`src/rtl/merge6_node.sv`:
```
// merge6_node: two-to-one merge node on the upward (leaf-to-root) path of the
// tree NoC. Two child channels are arbitrated round-robin. For each winning
// packet a one-bit side token naming the child goes out on S, followed by the
// unmodified packet on Out. All channels use valid/ready handshakes.
module merge6_node #(
   parameter int W = 9
) (
   input  logic         CLK,
   input  logic         RESET,
   input  logic [W-1:0] In0_data,
   input  logic         In0_valid,
   output logic         In0_ready,
   input  logic [W-1:0] In1_data,
   input  logic         In1_valid,
   output logic         In1_ready,
   output logic         S_data,
   output logic         S_valid,
   input  logic         S_ready,
   output logic [W-1:0] Out_data,
   output logic         Out_valid,
   input  logic         Out_ready
);

   typedef enum logic [1:0] {
      IDLE     = 2'd0,
      SEND_S   = 2'd1,
      SEND_OUT = 2'd2
   } state_t;

   state_t         r_state;
   logic           r_prio;
   logic           r_winQ;
   logic [W-1:0]   r_pktQ;
   logic           r_sValid;
   logic           r_outValid;

   logic           w_idle;
   logic           w_anyValid;
   logic           w_win;
   logic [W-1:0]   w_winData;
   logic           w_grant0;
   logic           w_grant1;
   logic           w_accept;

   // Grant decode: a lone requester always wins, contention is settled by
   // r_prio. Readies are forced low outside IDLE and while RESET is high, so
   // at most one child ever sees ready.
   always_comb begin
      w_idle     = (r_state == IDLE) && !RESET;
      w_anyValid = In0_valid || In1_valid;
      if (In0_valid && In1_valid) begin
         w_win = r_prio;
      end else begin
         w_win = In1_valid;
      end
      w_winData = w_win ? In1_data : In0_data;
      w_grant0  = w_idle && w_anyValid && !w_win;
      w_grant1  = w_idle && w_anyValid && w_win;
      w_accept  = w_grant0 || w_grant1;
   end

   assign In0_ready = w_grant0;
   assign In1_ready = w_grant1;
   assign S_valid   = r_sValid;
   assign S_data    = r_winQ;
   assign Out_valid = r_outValid;
   assign Out_data  = r_pktQ;

   // Token-then-packet FSM; holding r_pktQ and r_winQ untouched outside the
   // accept edge keeps both output payloads stable while their valid is high.
   always_ff @(posedge CLK) begin
      if (RESET) begin
         r_state    <= IDLE;
         r_prio     <= 1'b0;
         r_winQ     <= 1'b0;
         r_pktQ     <= '0;
         r_sValid   <= 1'b0;
         r_outValid <= 1'b0;
      end else begin
         case (r_state)
            IDLE: begin
               if (w_accept) begin
                  r_pktQ   <= w_winData;
                  r_winQ   <= w_win;
                  r_prio   <= ~w_win;
                  r_sValid <= 1'b1;
                  r_state  <= SEND_S;
               end
            end
            SEND_S: begin
               if (S_ready) begin
                  r_sValid   <= 1'b0;
                  r_outValid <= 1'b1;
                  r_state    <= SEND_OUT;
               end
            end
            SEND_OUT: begin
               if (Out_ready) begin
                  r_outValid <= 1'b0;
                  r_state    <= IDLE;
               end
            end
            default: begin
               r_sValid   <= 1'b0;
               r_outValid <= 1'b0;
               r_state    <= IDLE;
            end
         endcase
      end
   end

endmodule

```
`config.mk`:
```
export PLATFORM = ihp-sg13g2
export DESIGN_NAME = merge6_node
export DESIGN_NICKNAME = d
export VERILOG_FILES = /design/src/rtl/merge6_node.sv
export SDC_FILE = /design/constraint.sdc
export NUM_CORES = 1
export LEC_CHECK = 0
export BUFFER_PORTS_ARGS = -buffer_cell sg13g2_buf_4
export CORE_AREA = 18 18 81 84
export DETAILED_ROUTE_END_ITERATION = 8
export DIE_AREA = 0 0 99 102
export GPL_TIMING_DRIVEN = 0
export SLEW_MARGIN = 40
export SYNTH_ARGS = -nofsm -noshare
export SYNTH_HDL_FRONTEND = slang
export SYNTH_SLANG_ARGS = --single-unit
```
`constraint.sdc`:
```
create_clock -name CLK -period 2.08 [get_ports CLK]
set_input_delay 0.104 -clock CLK [delete_from_list [all_inputs] [get_ports CLK]]
set_output_delay 0.104 -clock CLK [all_outputs]
set_load 0.02 [all_outputs]
```
==> impl_metrics.toml, run 1 <==
[timing]
slew-limit-headroom_pct = 91.9
finalMaxSlewViolations = 0
worst_pin_slew_ns = 0.204
min_period_ns = 1.49
fmax_ghz = 0.669
hold_violations = 0
fin_crit_sh_pct = 71.9
tns_ns = 0
rsz0062_at_grt = "no"
fin_hold_ws_ns = 0.0785
fin_skew_ns = 0.00479
setup_viol = 0
drv_fanout = 0

[floorplanning]
taps = 0
die_x_um = 99
pin_count = 38
die_h_um = 102
start_util_pct = 34.9
fp.coreArea_um2 = 4010
placementRows = 17
die_area_um2 = 10100

[worst_setup_path]
crit_chain = "nor4_2 > buf_1 > buf_8 > buf_1 > nor2b_2 > buf_4"
timing.critical_path.buf_inv = 4
worstPathRequired_ns = 1.98
path_depth = 6
end_kind = "output port"
crit_type = "flop to output port"
worst_setup_path_start_kind = "flop"
cpMaxStageDelayCell = "dfrbpq_1"
cp.arrival_ns = 1.39
cpMostUsedCell = "buf_1"
rr_worst_depth = 8
cp_top_family = "buffers and inverters"
cpPeakStageDelay_ns = 0.24
cp_max_fo = 8

[status]
status = "finished, final reports clean"

[cts]
path_clk_slew_ns = 0.05
cts_buffers = 5
cts_tree = "done"
cts_resized = 0
root_buffer = "buf_2"
cts_sinks = 15
clockBufferDepth = 2
htreeDepth = 2
clk_latency_ns = 0.18
postCtsSetupBuffers = 0
cts.hold.buffers_added = 0

[routing]
vias_per_cell = 5.02
num_vias = 733
drc = 0
firstDrtPassIters = 4
ant_nets = 0
drt_iter0_drc = 36
wirelength_um = 3350
wl_per_cell_um = 22.9

[final_layout]
fin_nets = 171
final_util_pct = 53.2
final_cells = 146
drive_above_1_share_pct = 32.2
area_growth_pct = 52.4
diodes = 0

[synth]
synth.distinct_cells = 19
syn_inst = 83
synth_top_cell_area_share_pct = 52.5
ys_seq_area_share_pct = 52.5
synth_top_cell_by_area = "dfrbpq_1"
syn_area_um2 = 1400
syn_area_per_cell_um2 = 16.9
synth.area.top_cells = "dfrbpq_1, o21ai_1, a21oi_1, a21o_1, nor2_1"
yosys_warnings = 1
ys_seq_elements = 15

[flow_run]
maxCapViolations = 0

[power_and_ir_drop]
swShare_pct = 20.5
clkPwrFrac_pct = 16.7
p_switching_mw = 0.140
leakagePower_nw = 130
p_seq_share_pct = 63.5
ir_drop_v = 0.00371
p_per_area_nw_per_um2 = 320
intPower_mw = 0.541
combPwrFrac_pct = 19.7
power_mw = 0.681

[grt]
grt_start_max_net_pins = 9
gr-total-overflow = 0
grt_pass1_wl_um = 5240
grt_pass1_vias = 780
grtUsageTotal_pct = 4.92
antenna_found_initial = 0

[placed_design]
placedCellCount = 140
hpwlAfterDp_um = 2750
place_congestion = 0.517
port_buffers = 37

[min_path]
hold_path_class = "input pin to flop"
hold_depth = 2
==> cells in the mapped netlist <==
master    count
a21o_1        9
a21oi_1      13
a22oi_1       2
and2_1        1
buf_1         1
buf_2         2
buf_8         1
dfrbpq_1     15
inv_1         2
nand2_1       3
nand2b_1      3
nor2_1        4
nor2b_1       1
nor2b_2       1
nor3_1        1
nor4_2        1
o21ai_1      21
or3_1         1
tiehi         1
==> area by class of cell <==
| class | count | area, um^2 |
|---|---|---|
| plain buffers | 4 | 49.0 |
| clock buffers | 5 | 45.4 |
| fillers | 237 | 1880 |
| multi-input cells | 61 | 597 |
| inverters | 2 | 10.9 |
| clock inverters | 1 | 5.44 |
| flip-flops and latches | 15 | 735 |
| tie cells | 15 | 109 |
| repair buffers | 43 | 581 |
==> cell usage in the layout (no fill, tap or decap), drive strengths merged <==
cell type / netlist / final
nand2b: 3 / 3
a21oi: 13 / 13
nor4: 1 / 1
o21ai: 21 / 21
inv: 2 / 3
dfrbpq: 15 / 15
nor2b: 2 / 2
tiehi: 1 / 15
or3: 1 / 1
a22oi: 2 / 2
a21o: 9 / 9
nand2: 3 / 3
nor2: 4 / 4
nor3: 1 / 1
and2: 1 / 1
buf: 4 / 52
==> flip-flops by register name, indices dropped and copies added (netlist names) <==
name       count
Out_data       9
Out_valid      1
S_data         1
S_valid        1
r_prio         1
r_state        2
==> power by group through the flow <==
stage	registers [mW]	clock network [mW]	logic, mW
CTS	0.433	0.118	0.136
floorplan	0.448	0	0.0536
global placement	0.438	0	0.130
finish	0.433	0.114	0.134
detailed placement	0.439	0	0.135
global route	0.435	0.130	0.148
==> kinds of logic after synthesis <==
kind of cell | count (synthesis) | share of synthesized area (%)
AOI/OAI and AO/OA | 45 | 31.8
buffers and inverters | 6 | 4.28
DFF | 15 | 52.5
other | 1 | 0.519
and+or+nand+nor | 16 | 10.9
==> stage by stage <==
stage | cell area (um^2) | setup slack [ns]
after global routing | 2130 | 0.454
after CTS | 2130 | 0.578
after global placement | 2040 | 0.867
final | 2130 | 0.585
after floorplan | 1500 | 1.11
after detailed placement | 2080 | 0.785
==> path summary, 6_finish.rpt <==
path,slack [ns],from,end
setup / recovery,0.59,r_state[0]$_SDFFE_PP0P_,In1_ready
hold / removal,0.08,RESET,S_data$_SDFFE_PP0P_
setup reg to reg,0.81,r_prio$_SDFFE_PP0P_,Out_data[1]$_SDFFE_PP0P_
hold reg to reg,0.29,r_prio$_SDFFE_PP0P_,r_prio$_SDFFE_PP0P_
==> layer usage <==
| metal | wire (um) | global-route usage, % | share of wire [%] | vias up |
|---|---|---|---|---|
| Metal1 | - | - | - | 419 |
| Metal2 | 1810 | 12.5 | 54 | 310 |
| Metal3 | 1520 | 7.66 | 45 | 4 |
| Metal4 | 19 | 0 | 0.57 | 0 |
| Metal5 | 0 | 0 | 0 | - |
No activity file was read; power rests on OpenSTA's default activity.
==> run 2, diff against run 1 <==
- clock period: 2.08 -> 1.5 ns (I/O delays scaled with it)
==> impl_metrics.toml, run 2 (synthesis gave the netlist of run 1 again) <==
[grt]
antenna_found_initial = 0
gr-total-overflow = 0
grt_pass1_vias = 780
grt_pass1_wl_um = 5240
grtUsageTotal_pct = 4.92
grt_start_max_net_pins = 9

[placed_design]
hpwlAfterDp_um = 2750
port_buffers = 37
dpl_worst_slack_ns = 0.226
place_congestion = 0.517

[cts]
root_buffer = "buf_2"
clockBufferDepth = 2
cts.hold.buffers_added = 0
cts_buffers = 5
cts_sinks = 15
clk_latency_ns = 0.18
cts_resized = 0
path_clk_slew_ns = 0.05
htreeDepth = 2
postCtsSetupBuffers = 0
cts_tree = "done"

[routing]
wl_per_cell_um = 23.0
ant_nets = 0
vias_per_cell = 5.01
wirelength_um = 3360
firstDrtPassIters = 4
num_vias = 732
drc = 0
drt_iter0_drc = 37

[timing]
min_period_ns = 1.36
worst_pin_slew_ns = 0.195
finalMaxSlewViolations = 0
setup_viol = 0
fmax_ghz = 0.736
rsz0062_at_grt = "no"
slew-limit-headroom_pct = 92.2
fin_crit_sh_pct = 90.6
fin_skew_ns = 0.00409
drv_fanout = 0
tns_ns = 0
fin_hold_ws_ns = 0.0512
hold_violations = 0
fin_ws_ns = 0.142

[power_and_ir_drop]
clkPwrFrac_pct = 16.6
combPwrFrac_pct = 19.9
p_per_area_nw_per_um2 = 442
power_mw = 0.946
swShare_pct = 20.5
ir_drop_v = 0.00515
intPower_mw = 0.752
p_switching_mw = 0.194
leakagePower_nw = 130
p_seq_share_pct = 63.4

[worst_setup_path]
worstPathRequired_ns = 1.42
crit_type = "flop to output port"
cpPeakStageDelay_ns = 0.24
cp.arrival_ns = 1.28
cpMostUsedCell = "buf_4"
cp_max_fo = 8
end_kind = "output port"
worst_setup_path_start_kind = "flop"
cpMaxStageDelayCell = "dfrbpq_1"
crit_chain = "nor4_2 > buf_4 > buf_8 > buf_1 > nor2b_2 > buf_4"

[final_layout]
layout_commonest_cell = "buf_4"
diodes = 0
area_growth_pct = 53.0
final_cell_mix = "buf_4, o21ai_1, dfrbpq_1, tiehi, a21oi_1"
fin_nets = 171
largest_reg_flops = 9
drive_above_1_share_pct = 33.6
fillers = 237

[floorplanning]
start_util_pct = 34.9
pin_count = 38
taps = 0
die_h_um = 102
die_x_um = 99
fp.coreArea_um2 = 4010
placementRows = 17
die_area_um2 = 10100

[flow_run]
maxCapViolations = 0

[status]
status = "finished, final reports clean"

[min_path]
hold_path_class = "input pin to flop"
## run 2: cell types whose count changed in the layout (fill, tap and decap cells not counted)
cell / previous run / this run
buf_4: 37 / 38
buf_1: 7 / 5
buf_2: 7 / 8
## run 2: power groups by stage
stage          Clock (mW)  Combinational, mW  Sequential, mW
2_1_floorplan           0             0.0743           0.621
3_3_place_gp            0              0.180           0.607
3_5_place_dp            0              0.187           0.608
4_1_cts             0.164              0.188           0.600
5_1_grt             0.181              0.207           0.603
6_report            0.157              0.189           0.600
## run 2: layout make-up
cell class / count / area [um^2] / area share [%]
clock inverter: 1 / 5.44 / 0.254
multi-input combinational: 61 / 597 / 27.9
clock buffer: 5 / 45.4 / 2.12
tie: 15 / 109 / 5.08
sequential: 15 / 735 / 34.3
buffer: 4 / 49.0 / 2.29
inverter: 2 / 10.9 / 0.508
timing repair buffer: 43 / 590 / 27.5
## run 2: final timing paths
check	start	endpoint	slack, ns	depth (start not counted)
worst max-delay path	r_state[0]$_SDFFE_PP0P_	In1_ready	0.14	6
worst min-delay path	RESET	S_data$_SDFFE_PP0P_	0.05	2
worst max register to register	r_prio$_SDFFE_PP0P_	Out_data[1]$_SDFFE_PP0P_	0.28	8
worst min register to register	r_prio$_SDFFE_PP0P_	r_prio$_SDFFE_PP0P_	0.29	2
## run 2: layer usage
layer   track usage (%)  wire length [um]  up-vias  part of all wire, %
Metal3             7.66              1520       11                   45
Metal5                0                 0        -                    0
Metal4                0                48        0                  1.4
Metal1                -                 -      419                    -
Metal2             12.5              1790      302                   53
## run 2: stage by stage
step	area, um^2	utilization, %	cells
after floorplan	1500	-	97
after global routing	2140	53.4	146
after detailed placement	2080	51.9	140
final	2140	53.4	146
after CTS	2130	53.2	146
after global placement	2040	50.8	134
## run 2: critical path, delay by kind of cell, from the launching register on
kind / cells / cell delay [ns]
AND/OR/NAND/NOR: 2 / 0.34
buffers and inverters: 4 / 0.52
flip-flops: 1 / 0.24
==> run 3, diff against run 2 <==
- HOLD_SLACK_MARGIN: not set -> 0.06
==> impl_metrics.toml, run 3 (synthesis gave the netlist of run 1 again) <==
[final_layout]
final_cell_mix = "buf_4, o21ai_1, dfrbpq_1, tiehi, a21oi_1"
layout_commonest_cell = "buf_4"
final_cells = 147
seqCellArea_um2 = 735
fillers = 236
fin_nets = 172
largest_reg_flops = 9
drive_above_1_share_pct = 33.3
area_growth_pct = 54.2
multi_input_area_um2 = 597
diodes = 0

[cts]
clk_latency_ns = 0.18
clockBufferDepth = 2
cts_buffers = 5
cts_sinks = 15
root_buffer = "buf_2"
postCtsSetupBuffers = 0
cts_tree = "done"
path_clk_slew_ns = 0.05
htreeDepth = 2

[grt]
grtUsageTotal_pct = 4.99
grt_pass1_vias = 795
grt_pass1_wl_um = 5310
grt_start_max_net_pins = 9
antenna_found_initial = 0
gr-total-overflow = 0

[worst_setup_path]
cp_max_fo = 8
crit_type = "flop to output port"
crit_chain = "nor4_2 > buf_4 > buf_8 > buf_1 > nor2b_2 > buf_4"
cpPeakStageDelay_ns = 0.24
end_kind = "output port"
worstPathRequired_ns = 1.42
cpMaxStageDelayCell = "dfrbpq_1"
r2r-start = "r_prio$_SDFFE_PP0P_"
cpMostUsedCell = "buf_4"
rr_worst_depth = 8
reg2reg_setup_slack_ns = 0.28
timing.rr.end = "Out_data[1]$_SDFFE_PP0P_"
cp.arrival_ns = 1.29
worst_setup_path_start_kind = "flop"

[timing]
tns_ns = 0
drv_fanout = 0
hold_violations = 0
fin_crit_sh_pct = 90.9
finalMaxSlewViolations = 0
min_period_ns = 1.36
setup_viol = 0
slew-limit-headroom_pct = 92.2
worst_pin_slew_ns = 0.196
fmax_ghz = 0.734
rsz0062_at_grt = "no"
fin_skew_ns = 0.00423

[floorplanning]
start_util_pct = 34.9
die_area_um2 = 10100
die_x_um = 99
placementRows = 17
die_h_um = 102
taps = 0
pin_count = 38
fp.coreArea_um2 = 4010

[placed_design]
hpwlAfterDp_um = 2750
port_buffers = 37
placedCellCount = 140
place_congestion = 0.517

[min_path]
min_from = "S_ready"
hold_depth = 3
hold_path_class = "input pin to flop"
min_to = "Out_valid$_SDFFE_PP0P_"

[routing]
wirelength_um = 3410
num_vias = 752
firstDrtPassIters = 4
drt_iter0_drc = 37
vias_per_cell = 5.12
drc = 0
ant_nets = 0
wl_per_cell_um = 23.2

[status]
status = "finished, final reports clean"

[power_and_ir_drop]
ir_drop_v = 0.00515
p_per_area_nw_per_um2 = 440
leakagePower_nw = 129

[flow_run]
maxCapViolations = 0
==> run 3: changes by cell type in the layout (fill, tap and decap cells not counted), sizes merged <==
cell,before,now
dlygate4sd3,0,1
==> run 3: through the flow <==
stage               worst slack, ns  instance area (um^2)  hold WS, ns  util, %  power (mW)
detailed placement            0.226                  2080        0.235     51.9       0.795
floorplan                     0.561                  1500        0.128        -       0.695
global placement              0.316                  2040        0.231     50.8       0.787
global route                 0.0155                  2160       0.0982     53.8       0.993
finish                        0.137                  2160        0.104     53.8       0.949
CTS                          0.0273                  2150       0.0925     53.6       0.955
==> run 3: how the worst max path moves through the flow <==
stage                                  from                       end  slack [ns]  depth (start not counted)
floorplan           r_state[0]$_SDFFE_PP0P_                 In1_ready        0.56                          3
global placement    r_state[0]$_SDFFE_PP0P_                 In1_ready        0.32                          4
detailed placement      r_prio$_SDFFE_PP0P_  Out_data[1]$_SDFFE_PP0P_        0.23                          8
CTS                 r_state[0]$_SDFFE_PP0P_                 In1_ready        0.03                          6
global route        r_state[0]$_SDFFE_PP0P_                 In1_ready        0.02                          6
finish              r_state[0]$_SDFFE_PP0P_                 In1_ready        0.14                          6
==> run 3: repair_timing <==
action,in CTS,in global routing
resized for setup,0,3
endpoints found under the hold margin,5,0
hold buffers,1,0
endpoints found under the setup margin,0,2
==> run 3: metal layers <==
metal	GRT usage [%]	wire [um]	vias up
Metal3	7.77	1550	8
Metal4	0	28	0
Metal1	-	-	421
Metal5	0	0	-
Metal2	12.6	1840	323
==> run 3: worst max-delay path, delay by kind of cell (launching register included) <==
| kind | cells | cell delay (ns) |
|---|---|---|
| buffers and inverters | 4 | 0.52 |
| and+or+nand+nor | 2 | 0.34 |
| DFF | 1 | 0.24 |
==> run 3: final cells by class <==
type                    count  area share [%]
tie cells                  15            5.05
flip-flops and latches     15            34.1
multi-input cells          61            27.7
clock buffers               5            2.10
clock inverters             1           0.252
inverters                   2           0.505
plain buffers               4            2.27
repair buffers             44            28.1
==> run 3: report_power, final <==
group	total (mW)	internal [mW]	switching, mW
Combinational	0.191	0.101	0.0895
Sequential	0.600	0.585	0.0157
Clock	0.158	0.0678	0.0898
Total	0.949	0.754	0.195
